**config.mk**
```make
export PLATFORM = ihp-sg13g2
export DESIGN_NAME = fft4_input_loader
export DESIGN_NICKNAME = d
export VERILOG_FILES = /design/src/rtl/fft4_input_loader.sv
export SDC_FILE = /design/constraint.sdc
export NUM_CORES = 1
export LEC_CHECK = 0
export BUFFER_PORTS_ARGS = -buffer_cell sg13g2_buf_2
export CAP_MARGIN = 15
export CORE_ASPECT_RATIO = 0.75
export CORE_MARGIN = 17
export CORE_UTILIZATION = 40
export CTS_CLUSTER_SIZE = 7
export DETAILED_ROUTE_END_ITERATION = 12
export RECOVER_POWER = 25
export SYNTH_ARGS = -nofsm -noshare
export SYNTH_HDL_FRONTEND = slang
export SYNTH_SLANG_ARGS = --single-unit
```
**constraint.sdc**
```tcl
create_clock -name clk -period 2.95 [get_ports clk]
set_input_delay 0.1475 -clock clk [delete_from_list [all_inputs] [get_ports clk]]
set_output_delay 0.1475 -clock clk [all_outputs]
set_load 0.1 [all_outputs]
```
**src/rtl/fft4_input_loader.sv**
```systemverilog
`default_nettype none
// ============================================================================
// fft4_input_loader: loads 4-sample complex frames bit-reversed into a
// ping-pong buffer and serves radix-2 first-stage butterfly operand sets.
// Revision: 1.0
// ============================================================================
module fft4_input_loader #(
  parameter int WIDTH = 32,
  parameter int HALF  = WIDTH / 2
) (
  input  logic             clk,
  input  logic             rst,
  input  logic [WIDTH-1:0] in_data,
  input  logic             in_valid,
  output logic             in_ready,
  output logic [WIDTH-1:0] out_a,
  output logic [WIDTH-1:0] out_b,
  output logic [WIDTH-1:0] out_w,
  output logic             out_idx,
  output logic             out_valid,
  input  logic             out_ready
);

  // W0 = 1 + j0 in Q1.(HALF-1): largest positive real, zero imaginary
  localparam logic [WIDTH-1:0] W_ONE = {1'b0, {(HALF-1){1'b1}}, {HALF{1'b0}}};

  typedef enum logic {EMPTY = 1'b0, FULL = 1'b1} bank_state_t;

  logic [WIDTH-1:0] mem [2][4];
  logic             wbank;
  logic [1:0]       wcnt;
  logic             rbank;
  logic             rcnt;
  logic [1:0]       full;
  logic             in_accept;
  logic             out_accept;

  assign in_ready   = ~full[wbank];
  assign out_valid  = full[rbank];
  assign in_accept  = in_valid & in_ready;
  assign out_accept = out_valid & out_ready;

  always_ff @(posedge clk or posedge rst) begin
    if (rst) begin
      wbank <= 1'b0;
      wcnt  <= 2'd0;
    end else if (in_accept) begin
      wcnt <= wcnt + 2'd1;
      if (wcnt == 2'd3) wbank <= ~wbank;
    end
  end

  always_ff @(posedge clk or posedge rst) begin
    if (rst) begin
      rbank <= 1'b0;
      rcnt  <= 1'b0;
    end else if (out_accept) begin
      rcnt <= ~rcnt;
      if (rcnt) rbank <= ~rbank;
    end
  end

  // Bit-reversed write address puts x0,x2 in slots 0,1 and x1,x3 in slots 2,3
  always_ff @(posedge clk) begin
    if (in_accept) mem[wbank][{wcnt[0], wcnt[1]}] <= in_data;
  end

  generate
    for (genvar b = 0; b < 2; b++) begin : g_bank
      bank_state_t state;
      bank_state_t state_nxt;
      logic        set_full;
      logic        clr_full;

      assign set_full = in_accept && (wcnt == 2'd3) && (wbank == 1'(b));
      assign clr_full = out_accept && rcnt && (rbank == 1'(b));

      always_ff @(posedge clk or posedge rst) begin
        if (rst) state <= EMPTY;
        else     state <= state_nxt;
      end

      always_comb begin
        state_nxt = state;
        case (state)
          EMPTY:   if (set_full) state_nxt = FULL;
          FULL:    if (clr_full) state_nxt = EMPTY;
          default: state_nxt = EMPTY;
        endcase
      end

      assign full[b] = (state == FULL);
    end
  endgenerate

  always_comb begin
    out_a   = '0;
    out_b   = '0;
    out_w   = '0;
    out_idx = rcnt;
    if (out_valid) begin
      out_a = mem[rbank][{rcnt, 1'b0}];
      out_b = mem[rbank][{rcnt, 1'b1}];
      out_w = W_ONE;
    end
  end

endmodule
`default_nettype wire
```
Yosys cells after proc, flatten, opt, wreduce, memory -nomap -nowiden
Memories as Yosys holds them, arrays and structs flattened. Index checks and enable logic that the tools add are counted.

Register bits: 7. RAM bits: 256. Bits of input ports: 36. Word-level logic and storage cells: 58. Memories kept: 1.

Bitwise gates (word level): 11. Multiplexer cells: 23. Reduce and logical (&&, ||, !) cells: 9. Equality and inequality tests: 1. Add/subtract/negate cells: 1. Order comparisons: 6.

Memories: mem (depth 2, width 128, rd ports 1, clocked after memory_dff 0, write ports 1, line 29) `logic [WIDTH-1:0] mem [2][4];`.

Operator list (count): 2-to-1 mux 32 bit (7); binary-select mux 32 bit (select 2 bit) (2); 2-to-1 mux 128 bit (1); demux 32 bit (select 2 bit) (1); 2-to-1 mux 31 bit (1); >= comparator 3 bit, second input constant (3); 2-to-1 mux 1 bit (9); NOT 2 -> 3 bit (3); logical AND 1 bit (7); NOT 1 bit (6); less-than comparator 1 x 2 -> 1 bit, second input constant (2); one-hot mux 1 bit (2 select lines) (2); AND reduction 2 bit (2); less-than comparator 3 x 1 -> 1 bit, second input constant (1); adder 2 x 1 -> 2 bit, second input constant (1); bitwise AND 1 bit (2); == test 2 bit, second input constant (1).

Logic depth before layout (Yosys ltp)
Gate-level depths: netlist of run 1.

Depth after elaboration: 8. Depth in mapped cells: 6.

Least setup slack after synthesis of run 1
No wires, ideal clock.

Kind: register to output. Start: reg rcnt, in the netlist out_idx. End: out out_a[0]. Slack: 1.330 ns. Arrival time: 1.472 ns. Cell stages (with the launch flop): 6. Required time: 2.803 ns. Buffers on the path: 3. Cells stage by stage: dfrbpq_1 -> buf_2 -> buf_2 -> buf_1 -> mux4_1 -> and2_1.

Word-level cells in the longest chain between the ends: 5.

Ends and longest elaborated chain: start: declaration (line 33) `logic rcnt;`; start signal: assignment (line 58) `rcnt <= ~rcnt;`; NOT 2 -> 3 bit (implied by the code) (line 102) `out_a = mem[rbank][{rcnt, 1'b0}];`; binary-select mux 32 bit (select 2 bit) (line 102); 2-to-1 mux 32 bit (implied by the code) (2 in series) (line 102); 2-to-1 mux 32 bit (line 101) `if (out_valid) begin`; end: declaration (line 16) `output logic [WIDTH-1:0] out_a,`.

No other way between the ends. The select of a mux whose other input is x is not followed.

Worst setup path after layout of run 1
Start: reg rbank. End: out out_b[23].

Word-level cells in the longest chain between the ends: 5. Elaborated cells on any way between the ends: 7. Those cells by class: mux: 6; memory: 1.

Ends and longest elaborated chain: start: declaration (line 32) `logic rbank;`; start signal: assignment (line 59) `if (rcnt) rbank <= ~rbank;`; memory (2 x 128 bit); binary-select mux 32 bit (select 2 bit) (line 103) `out_b = mem[rbank][{rcnt, 1'b1}];`; 2-to-1 mux 32 bit (implied by the code) (2 in series) (line 103); 2-to-1 mux 32 bit * (line 101); end: declaration (line 17) `output logic [WIDTH-1:0] out_b,`.

Every way passes the cells marked *; elsewhere a longest branch is shown, timed or not. The select of a mux whose other input is x is not followed.

==> results.toml, run 1 <==
[clock_tree]
cts_tree = "built"
cts_max_path_buffers = 3
htree_levels = 3
cts_sinks = 263
clock-root-buffer = "buf_8"
clk_latency_ps = 300
clk_pin_slew_worst_paths_ps = 20
cts_resized = 0
cts_hold_buf = 0
cts_buffers = 47
cts_setup_buffers = 0

[power]
cellLeakagePower_nw = 1940
ir_drop_v = 0.00923
totalPowerFinal_mw = 16.7
p_per_area_nw_per_um2 = 629

[worst_setup_path]
r2r_end = "mem[0][115]$_DFFE_PP_"
reg2reg_depth = 5
rrSetupSlack_ps = 750
path_class = "reg2out"
r2r-start = "wcnt[0]$_DFFE_PP0P_"
crit_required_ps = 2800
arrival_ps = 2180
critPathLaunch = "rbank$_DFFE_PP0P_"
end_kind = "output pin"
critPathMaxFanout = 8
crit_path_start_kind = "flop"

[grt]
grt_max_degree = 9
grt_util_all_layers = 0.0675
grt_pass1_vias = 7793
grt_antenna_before_repair = 0
grt_pass1_wl_um = 57900
overflow = 0

[finish]
drive_gt1_frac = 0.145
fillCellCount = 2902
n_antenna_cell = 0
syn_to_final_growth_pct = 19.1
fin_nets = 1228

[route]
ant_nets = 0
wl_um = 37800
drt_iter0_markers = 210
wl_per_cell_um = 31.7
dr.pass1.iters = 4
drc = 0
avgViaCountPerCell = 5.60
via_count = 6683

[timing]
slew_violations = 0
period_needed_ps = 2330
timing.final.crit_share = 0.788
tightest_slew_ps = 1190
finalSetupViolations = 0
relSlewSlack = 0.524
rsz0062_at_grt = "no"
drv_fanout = 0
hold_violations = 0
fin_tns_setup_ps = 0
finClkSkew_ps = 3.60
fmax_mhz = 430

[yosys]
synth_comb_area_leader = "multiplexers"
ys_types = 29
syn_area_per_cell_um2 = 27.7
muxShareOfSynthArea = 0.320
ys_seq_area_frac = 0.579
synth_flop_cell = "dfrbpq_1"
synth_xor_area_frac = 0.00196
netlist_area_um2 = 22300
yosysWarnings = 1
synthSimpleGateAreaFrac = 0.0382
ys_ff_latch = 263
synth_compound_area_frac = 0.00130
syn_inst = 803

[placement]
hpwlAfterDp_um = 27900
place.gp.congestion = 0.521
portBuffers = 117

[floorplan]
start_util = 0.409
die_area_um2 = 73000
taps = 0
io_pins = 135
coreArea_um2 = 54400
die_h_um = 238
rows = 53
fp.dieW_um = 306

[run_status]
status = "complete, no violations"

[worst_hold_path]
hold_end = "out_idx$_DFFE_PP0P_"
hold_depth = 3
hold_start = "out_ready"
hold_class = "in2reg"

[run]
cap_violations = 0
==> worst max-delay path: stages (launching register included) <==
cell and delay [ps]:
dfrbpq_1 240, buf_1 240, buf_1 370, buf_1 410
mux4_1 330, and2_1 90, buf_2 190
==> layout make-up <==
class	count	area, um^2	share of cell area
timing repair buffer	187	1570	0.0593
clock buffer	50	2050	0.0774
multi-input combinational	415	7990	0.301
sequential	263	12900	0.486
tie	273	1980	0.0748
inverter	5	29.0	0.00110
==> cell families after synthesis <==
family	count (synthesis)
buf+inv	123
xor+xnor	3
simple gates	87
mux	322
flops	263
compound gates	3
other cells	2
==> worst max-delay path by stage <==
stage	end	slack, ps	cells past startpoint
after floorplan	out_a[0]	1330	5
after global placement	out_a[22]	980	6
after detailed placement	out_b[23]	900	6
after CTS	out_b[23]	560	6
after global routing	out_b[23]	480	6
final	out_b[23]	620	6
==> metrics by stage <==
step	setup slack [ps]	cells	hold slack [ps]	utilization	instance area (um^2)
2_1_floorplan	1330	1074	262	-	24200
3_3_place_gp	980	1143	298	0.451	24500
3_5_place_dp	903	1143	309	0.451	24500
4_1_cts	557	1193	28.3	0.488	26600
5_1_grt	480	1193	28.2	0.487	26500
6_report	625	1193	52.1	0.487	26500
==> metal layers <==
layer / vias up / wire length [um] / share of wire / global-route usage
Metal2: 3039 / 19400 / 0.51 / 0.152
Metal1: 3623 / - / - / -
Metal3: 19 / 18400 / 0.49 / 0.120
Metal4: 2 / 57 / 0.0015 / 0
Metal5: - / 11 / 0.00029 / 0
==> power by group <==
part / internal, mW / switching (mW) / total, mW
registers: 7.21 / 0.623 / 7.84
logic: 2.37 / 3.16 / 5.52
clock network: 2.21 / 1.09 / 3.30
total: 11.8 / 4.87 / 16.7
==> cell usage after synthesis (3+ instances only) <==
library cell	number	area share
mux4_1	64	0.11
nor3_2	3	0.0022
buf_4	11	0.0072
mux2_1	254	0.21
buf_1	73	0.024
mux2_2	4	0.0036
nor4_2	3	0.0029
buf_2	15	0.0061
and2_1	64	0.026
nand2b_1	3	0.0012
nand2_1	3	0.00098
dfrbpq_1	263	0.58
buf_8	19	0.020
inv_1	4	0.00098
==> registers in the layout (all words and copies together), names as in the netlist <==
signal        flops
out_idx           1
wbank             1
mem             256
g_bank.state      2
rbank             1
wcnt              2
==> layout by cell type (no fill, tap or decap), drive strengths merged <==
cell,n
a22oi,1
and2,64
and3,1
buf,237
dfrbpq,263
inv,5
mux2,258
mux4,64
nand2,4
nand2b,4
nand3,2
nor2,2
nor2b,1
nor3,5
nor4,3
o21ai,2
or2,1
tiehi,256
tielo,17
xnor2,2
xor2,1
(Power assumes the default switching activity.)
==> run 2, diff against run 1 <==
- clock period: 2.95 -> 2.05 ns (I/O delays scaled with it)
==> run 2 against run 1 <==
Effect of this change:
- design area is 8.5% higher
- clock skew is 3.0 ps higher
- clock power is 43% higher
- first-iteration DRC count is 1.9% lower
- sequential power is 44% higher
- global-route usage hardly changed
- largest power group unchanged
==> results.toml, run 2 (synthesized netlist as in run 1, its figures left out) <==
[run_status]
status = "complete, no violations"

[finish]
syn_to_final_growth_pct = 29.2
final_common_cell = "dfrbpq_1"
layout_common_cells = "dfrbpq_1 (263), tiehi (256), mux2_1 (254)"
largest_reg_flops = 256
finalNonFillerCells = 1204
fillCellCount = 2754
fin_nets = 1239
utilization = 0.528
n_antenna_cell = 0
multi_input_area_um2 = 8010
seq_area_um2 = 12900
drive_gt1_frac = 0.155

[worst_setup_path]
r2r_end = "mem[1][106]$_DFFE_PP_"
reg2reg_depth = 5
arrival_ps = 1700
crit_end = "out_b[0]"
critPathLaunch = "rbank$_DFFE_PP0P_"
rrSetupSlack_ps = 270
crit_path_start_kind = "flop"
path_class = "reg2out"
r2r-start = "wcnt[0]$_DFFE_PP0P_"
end_kind = "output pin"
crit_required_ps = 1950
critPathMaxFanout = 8

[floorplan]
taps = 0
coreArea_um2 = 54400
fp.dieW_um = 306
io_pins = 135
die_h_um = 238
start_util = 0.409
rows = 53
die_area_um2 = 73000

[grt]
grt_max_degree = 9
grt_antenna_before_repair = 0
overflow = 0
grt_pass1_vias = 7832
grt_util_all_layers = 0.0679
grt_pass1_wl_um = 58100

[route]
via_count = 6649
avgViaCountPerCell = 5.52
ant_nets = 0
wl_per_cell_um = 31.4
drc = 0
wl_um = 37800
dr.pass1.iters = 4
drt_iter0_markers = 206

[power]
power_switching_mw = 7.29
p_clk_frac = 0.182
cellLeakagePower_nw = 1870
intPower_mw = 18.7
ir_drop_v = 0.00979
combPwrFrac = 0.385
p_sw_frac = 0.280
totalPowerFinal_mw = 26.0
p_per_area_nw_per_um2 = 904
seq_power_share = 0.433

[clock_tree]
clock-root-buffer = "buf_8"
cts_setup_buffers = 0
cts_tree = "built"
cts_sinks = 263
cts_buffers = 47
clk_pin_slew_worst_paths_ps = 20
cts_max_path_buffers = 3
clk_latency_ps = 300
htree_levels = 3

[placement]
hpwlAfterDp_um = 28600
place.gp.congestion = 0.524
portBuffers = 117
dp_cells = 1153

[worst_hold_path]
hold_depth = 4
hold_class = "in2reg"

[timing]
finClkSkew_ps = 6.61
relSlewSlack = 0.679
timing.final.crit_share = 0.880
hold_violations = 0
tightest_slew_ps = 805
period_needed_ps = 1800
fin_tns_setup_ps = 0
slew_violations = 0
finalSetupViolations = 0
fmax_mhz = 554
rsz0062_at_grt = "no"
drv_fanout = 0

[run]
cap_violations = 0
run 2: cell count changes in the layout (fill, tap and decap cells not counted), sizes merged:
| cell | before | now |
|---|---|---|
| buf | 237 | 247 |
| dlygate4sd3 | 0 | 1 |
run 2: critical path, stage by stage, from the launching register on:
cell      delay, ps
dfrbpq_1        270
buf_2           180
buf_1           130
buf_2           240
mux4_1          310
and2_1           90
buf_2           190
run 2: power groups by stage:
stage / logic [mW] / clock network, mW / registers (mW)
floorplan: 6.88 / 0 / 11.0
global placement: 10.1 / 0 / 11.3
detailed placement: 10.1 / 0 / 11.4
CTS: 10.2 / 4.76 / 11.3
global route: 10.5 / 4.95 / 11.5
finish: 10.0 / 4.72 / 11.3
run 2: worst min path at each step:
stage | start | end | slack, ps
final | in_valid | wcnt[0]$_DFFE_PP0P_ | 40
after CTS | in_data[27] | mem[0][27]$_DFFE_PP_ | 30
after floorplan | out_ready | rbank$_DFFE_PP0P_ | 220
after global routing | in_valid | wcnt[0]$_DFFE_PP0P_ | 20
after detailed placement | wcnt[0]$_DFFE_PP0P_ | wcnt[0]$_DFFE_PP0P_ | 310
after global placement | wcnt[0]$_DFFE_PP0P_ | wcnt[0]$_DFFE_PP0P_ | 300
run 2: through the flow:
step,instance area [um^2],hold WS (ps),worst slack [ps]
2_1_floorplan,24200,217,475
3_3_place_gp,26700,298,412
3_5_place_dp,26700,306,401
4_1_cts,28800,26.1,99.6
5_1_grt,28800,16.9,61.6
6_report,28800,35.9,246
run 2: area by class of cell:
cell class,count,share of cell area
multi-input combinational,415,0.278
clock buffer,50,0.0713
inverter,5,0.00101
timing repair buffer,198,0.132
sequential,263,0.448
tie,273,0.0689
run 2: per-layer routing:
metal / GRT usage / part of all wire / up-vias / routed length (um)
Metal1: - / - / 3644 / -
Metal2: 0.147 / 0.50 / 2992 / 19000
Metal3: 0.126 / 0.50 / 13 / 18800
Metal4: 0 / 0.0014 / 0 / 54
Metal5: 0 / 0 / - / 0
run 2: what timing repair did:
item	4_1_cts	5_1_grt
endpoints found under the setup margin	0	3
hold endpoints to repair	1	0
hold buffers	1	0
resized for setup	0	1
==> run 3, diff against run 2 <==
- CELL_PAD_IN_SITES_DETAIL_PLACEMENT: not set -> 1
- CELL_PAD_IN_SITES_GLOBAL_PLACEMENT: not set -> 1
- PLACE_DENSITY_LB_ADDON: not set -> 0.1
==> run 3 against run 2 <==
Effect of this change:
- global-route usage is 0.42 points higher
- routed wire length is 5.8% higher
- flip-flop and latch count stayed put
- design area is 2.5% lower
- maximum frequency is 2.1% lower
- clock power hardly changed
- combinational power is 6% lower
- critical endpoint is now out_b[12]
- non-clock buffer count is 7 lower
- first-iteration DRC count is 0.49% higher
- worst hold slack better by 0.63 ps
- clock-buffer cell count stayed put
- clock skew hardly changed
==> results.toml, run 3 (synthesized netlist as in run 1, its figures left out) <==
[run_status]
status = "complete, no violations"

[timing]
setup_ws_ps = 206
timing.final.crit_share = 0.899
hold_violations = 0
hold_slack_ps = 36.5
finalSetupViolations = 0
fmax_mhz = 542
fin_tns_setup_ps = 0
tightest_slew_ps = 814
slew_violations = 0
finClkSkew_ps = 6.23
drv_fanout = 0
relSlewSlack = 0.675
rsz0062_at_grt = "no"
period_needed_ps = 1840

[placement]
portBuffers = 117
place.gp.congestion = 0.477
hpwlAfterDp_um = 29800
place_ws_ps = 411

[grt]
grt_pass1_wl_um = 61200
grt_antenna_before_repair = 0
overflow = 0
grt_util_all_layers = 0.0722
grt_pass1_vias = 7903
grt_max_degree = 9

[route]
via_count = 6711
wl_per_cell_um = 33.4
metal2_length_um = 20700
ant_nets = 0
dr.pass1.iters = 4
avgViaCountPerCell = 5.61
wl_um = 40000
drc = 0
wl_metal3_um = 19200
drt_iter0_markers = 207
metal4_length_um = 50

[worst_setup_path]
reg2reg_depth = 4
slowest_stage = "dfrbpq_1"
critPathLaunch = "rbank$_DFFE_PP0P_"
crit_path_start_kind = "flop"
critical-path-max-stage-delay_ps = 300
critPathBufInv = 4
cp_cell_sequence = "buf_2 -> buf_2 -> buf_2 -> mux4_1 -> and2_1 -> buf_2"
path_class = "reg2out"
rrSetupSlack_ps = 250
arrival_ps = 1740
critical_path.top_delay_family = "buffers and inverters"
crit_required_ps = 1950
r2r-start = "wbank$_DFFE_PP0P_"
r2r_end = "mem[1][95]$_DFFE_PP_"
critPathMaxFanout = 8
cpMostUsedCell = "buf_2"
end_kind = "output pin"

[worst_hold_path]
hold_start = "out_ready"
hold_end = "out_idx$_DFFE_PP0P_"
hold_depth = 3
hold_class = "in2reg"

[finish]
drive_gt1_frac = 0.160
n_antenna_cell = 0
utilization = 0.515
syn_to_final_growth_pct = 26.1
largest_reg_flops = 256
fin_nets = 1232
final_common_cell = "dfrbpq_1"
layout_common_cells = "dfrbpq_1 (263), tiehi (256), mux2_1 (254)"

[power]
cellLeakagePower_nw = 1800
p_per_area_nw_per_um2 = 907
ir_drop_v = 0.0108

[clock_tree]
clk_latency_ps = 300
cts_hold_buf = 0
cts_sinks = 263
clk_pin_slew_worst_paths_ps = 20
htree_levels = 3
cts_buffers = 47
cts_resized = 0
cts_max_path_buffers = 3
cts_setup_buffers = 0
cts_tree = "built"
clock-root-buffer = "buf_8"

[floorplan]
die_area_um2 = 73000
rows = 53
io_pins = 135
start_util = 0.409
coreArea_um2 = 54400
fp.dieW_um = 306
taps = 0
die_h_um = 238

[run]
cap_violations = 0
-- run 3: per-stage QoR --
step	instance area, um^2	instances	power, mW
global route	28100	1197	26.5
global placement	26100	1147	20.9
detailed placement	26100	1147	20.9
CTS	28100	1197	25.7
finish	28100	1197	25.4
floorplan	24200	1074	17.8
-- run 3: area by class of cell --
class                      count  area, um^2
timing repair buffer         191        3090
inverter                       5        29.0
multi-input combinational    415        8020
clock buffer                  50        2050
tie                          273        1980
fill                        3130       26400
sequential                   263       12900
-- run 3: worst max-delay path by stage --
stage	to	slack (ps)	cells past startpoint
2_1_floorplan	out_a[0]	480	5
3_3_place_gp	mem[0][95]$_DFFE_PP_	440	4
3_5_place_dp	out_b[12]	410	6
4_1_cts	out_b[12]	50	6
5_1_grt	out_a[12]	40	5
6_report	out_b[12]	210	6
-- run 3: worst register-to-register path, stage by stage (launching register included) --
cell and delay (ps):
dfrbpq_1 280, nand2_1 120, nor3_1 650, buf_1 390
mux2_1 230
-- run 3: power breakdown --
part	switching [mW]	internal [mW]
Clock	1.57	3.18
Combinational	4.77	4.64
Sequential	0.904	10.4
Total	7.24	18.2
-- run 3: routing by layer --
metal   vias to the layer above  share of wire  global-route usage
Metal2                     3080           0.52               0.163
Metal3                        8           0.48               0.128
Metal5                        -              0                   0
Metal1                     3623              -                   -
Metal4                        0         0.0012                   0
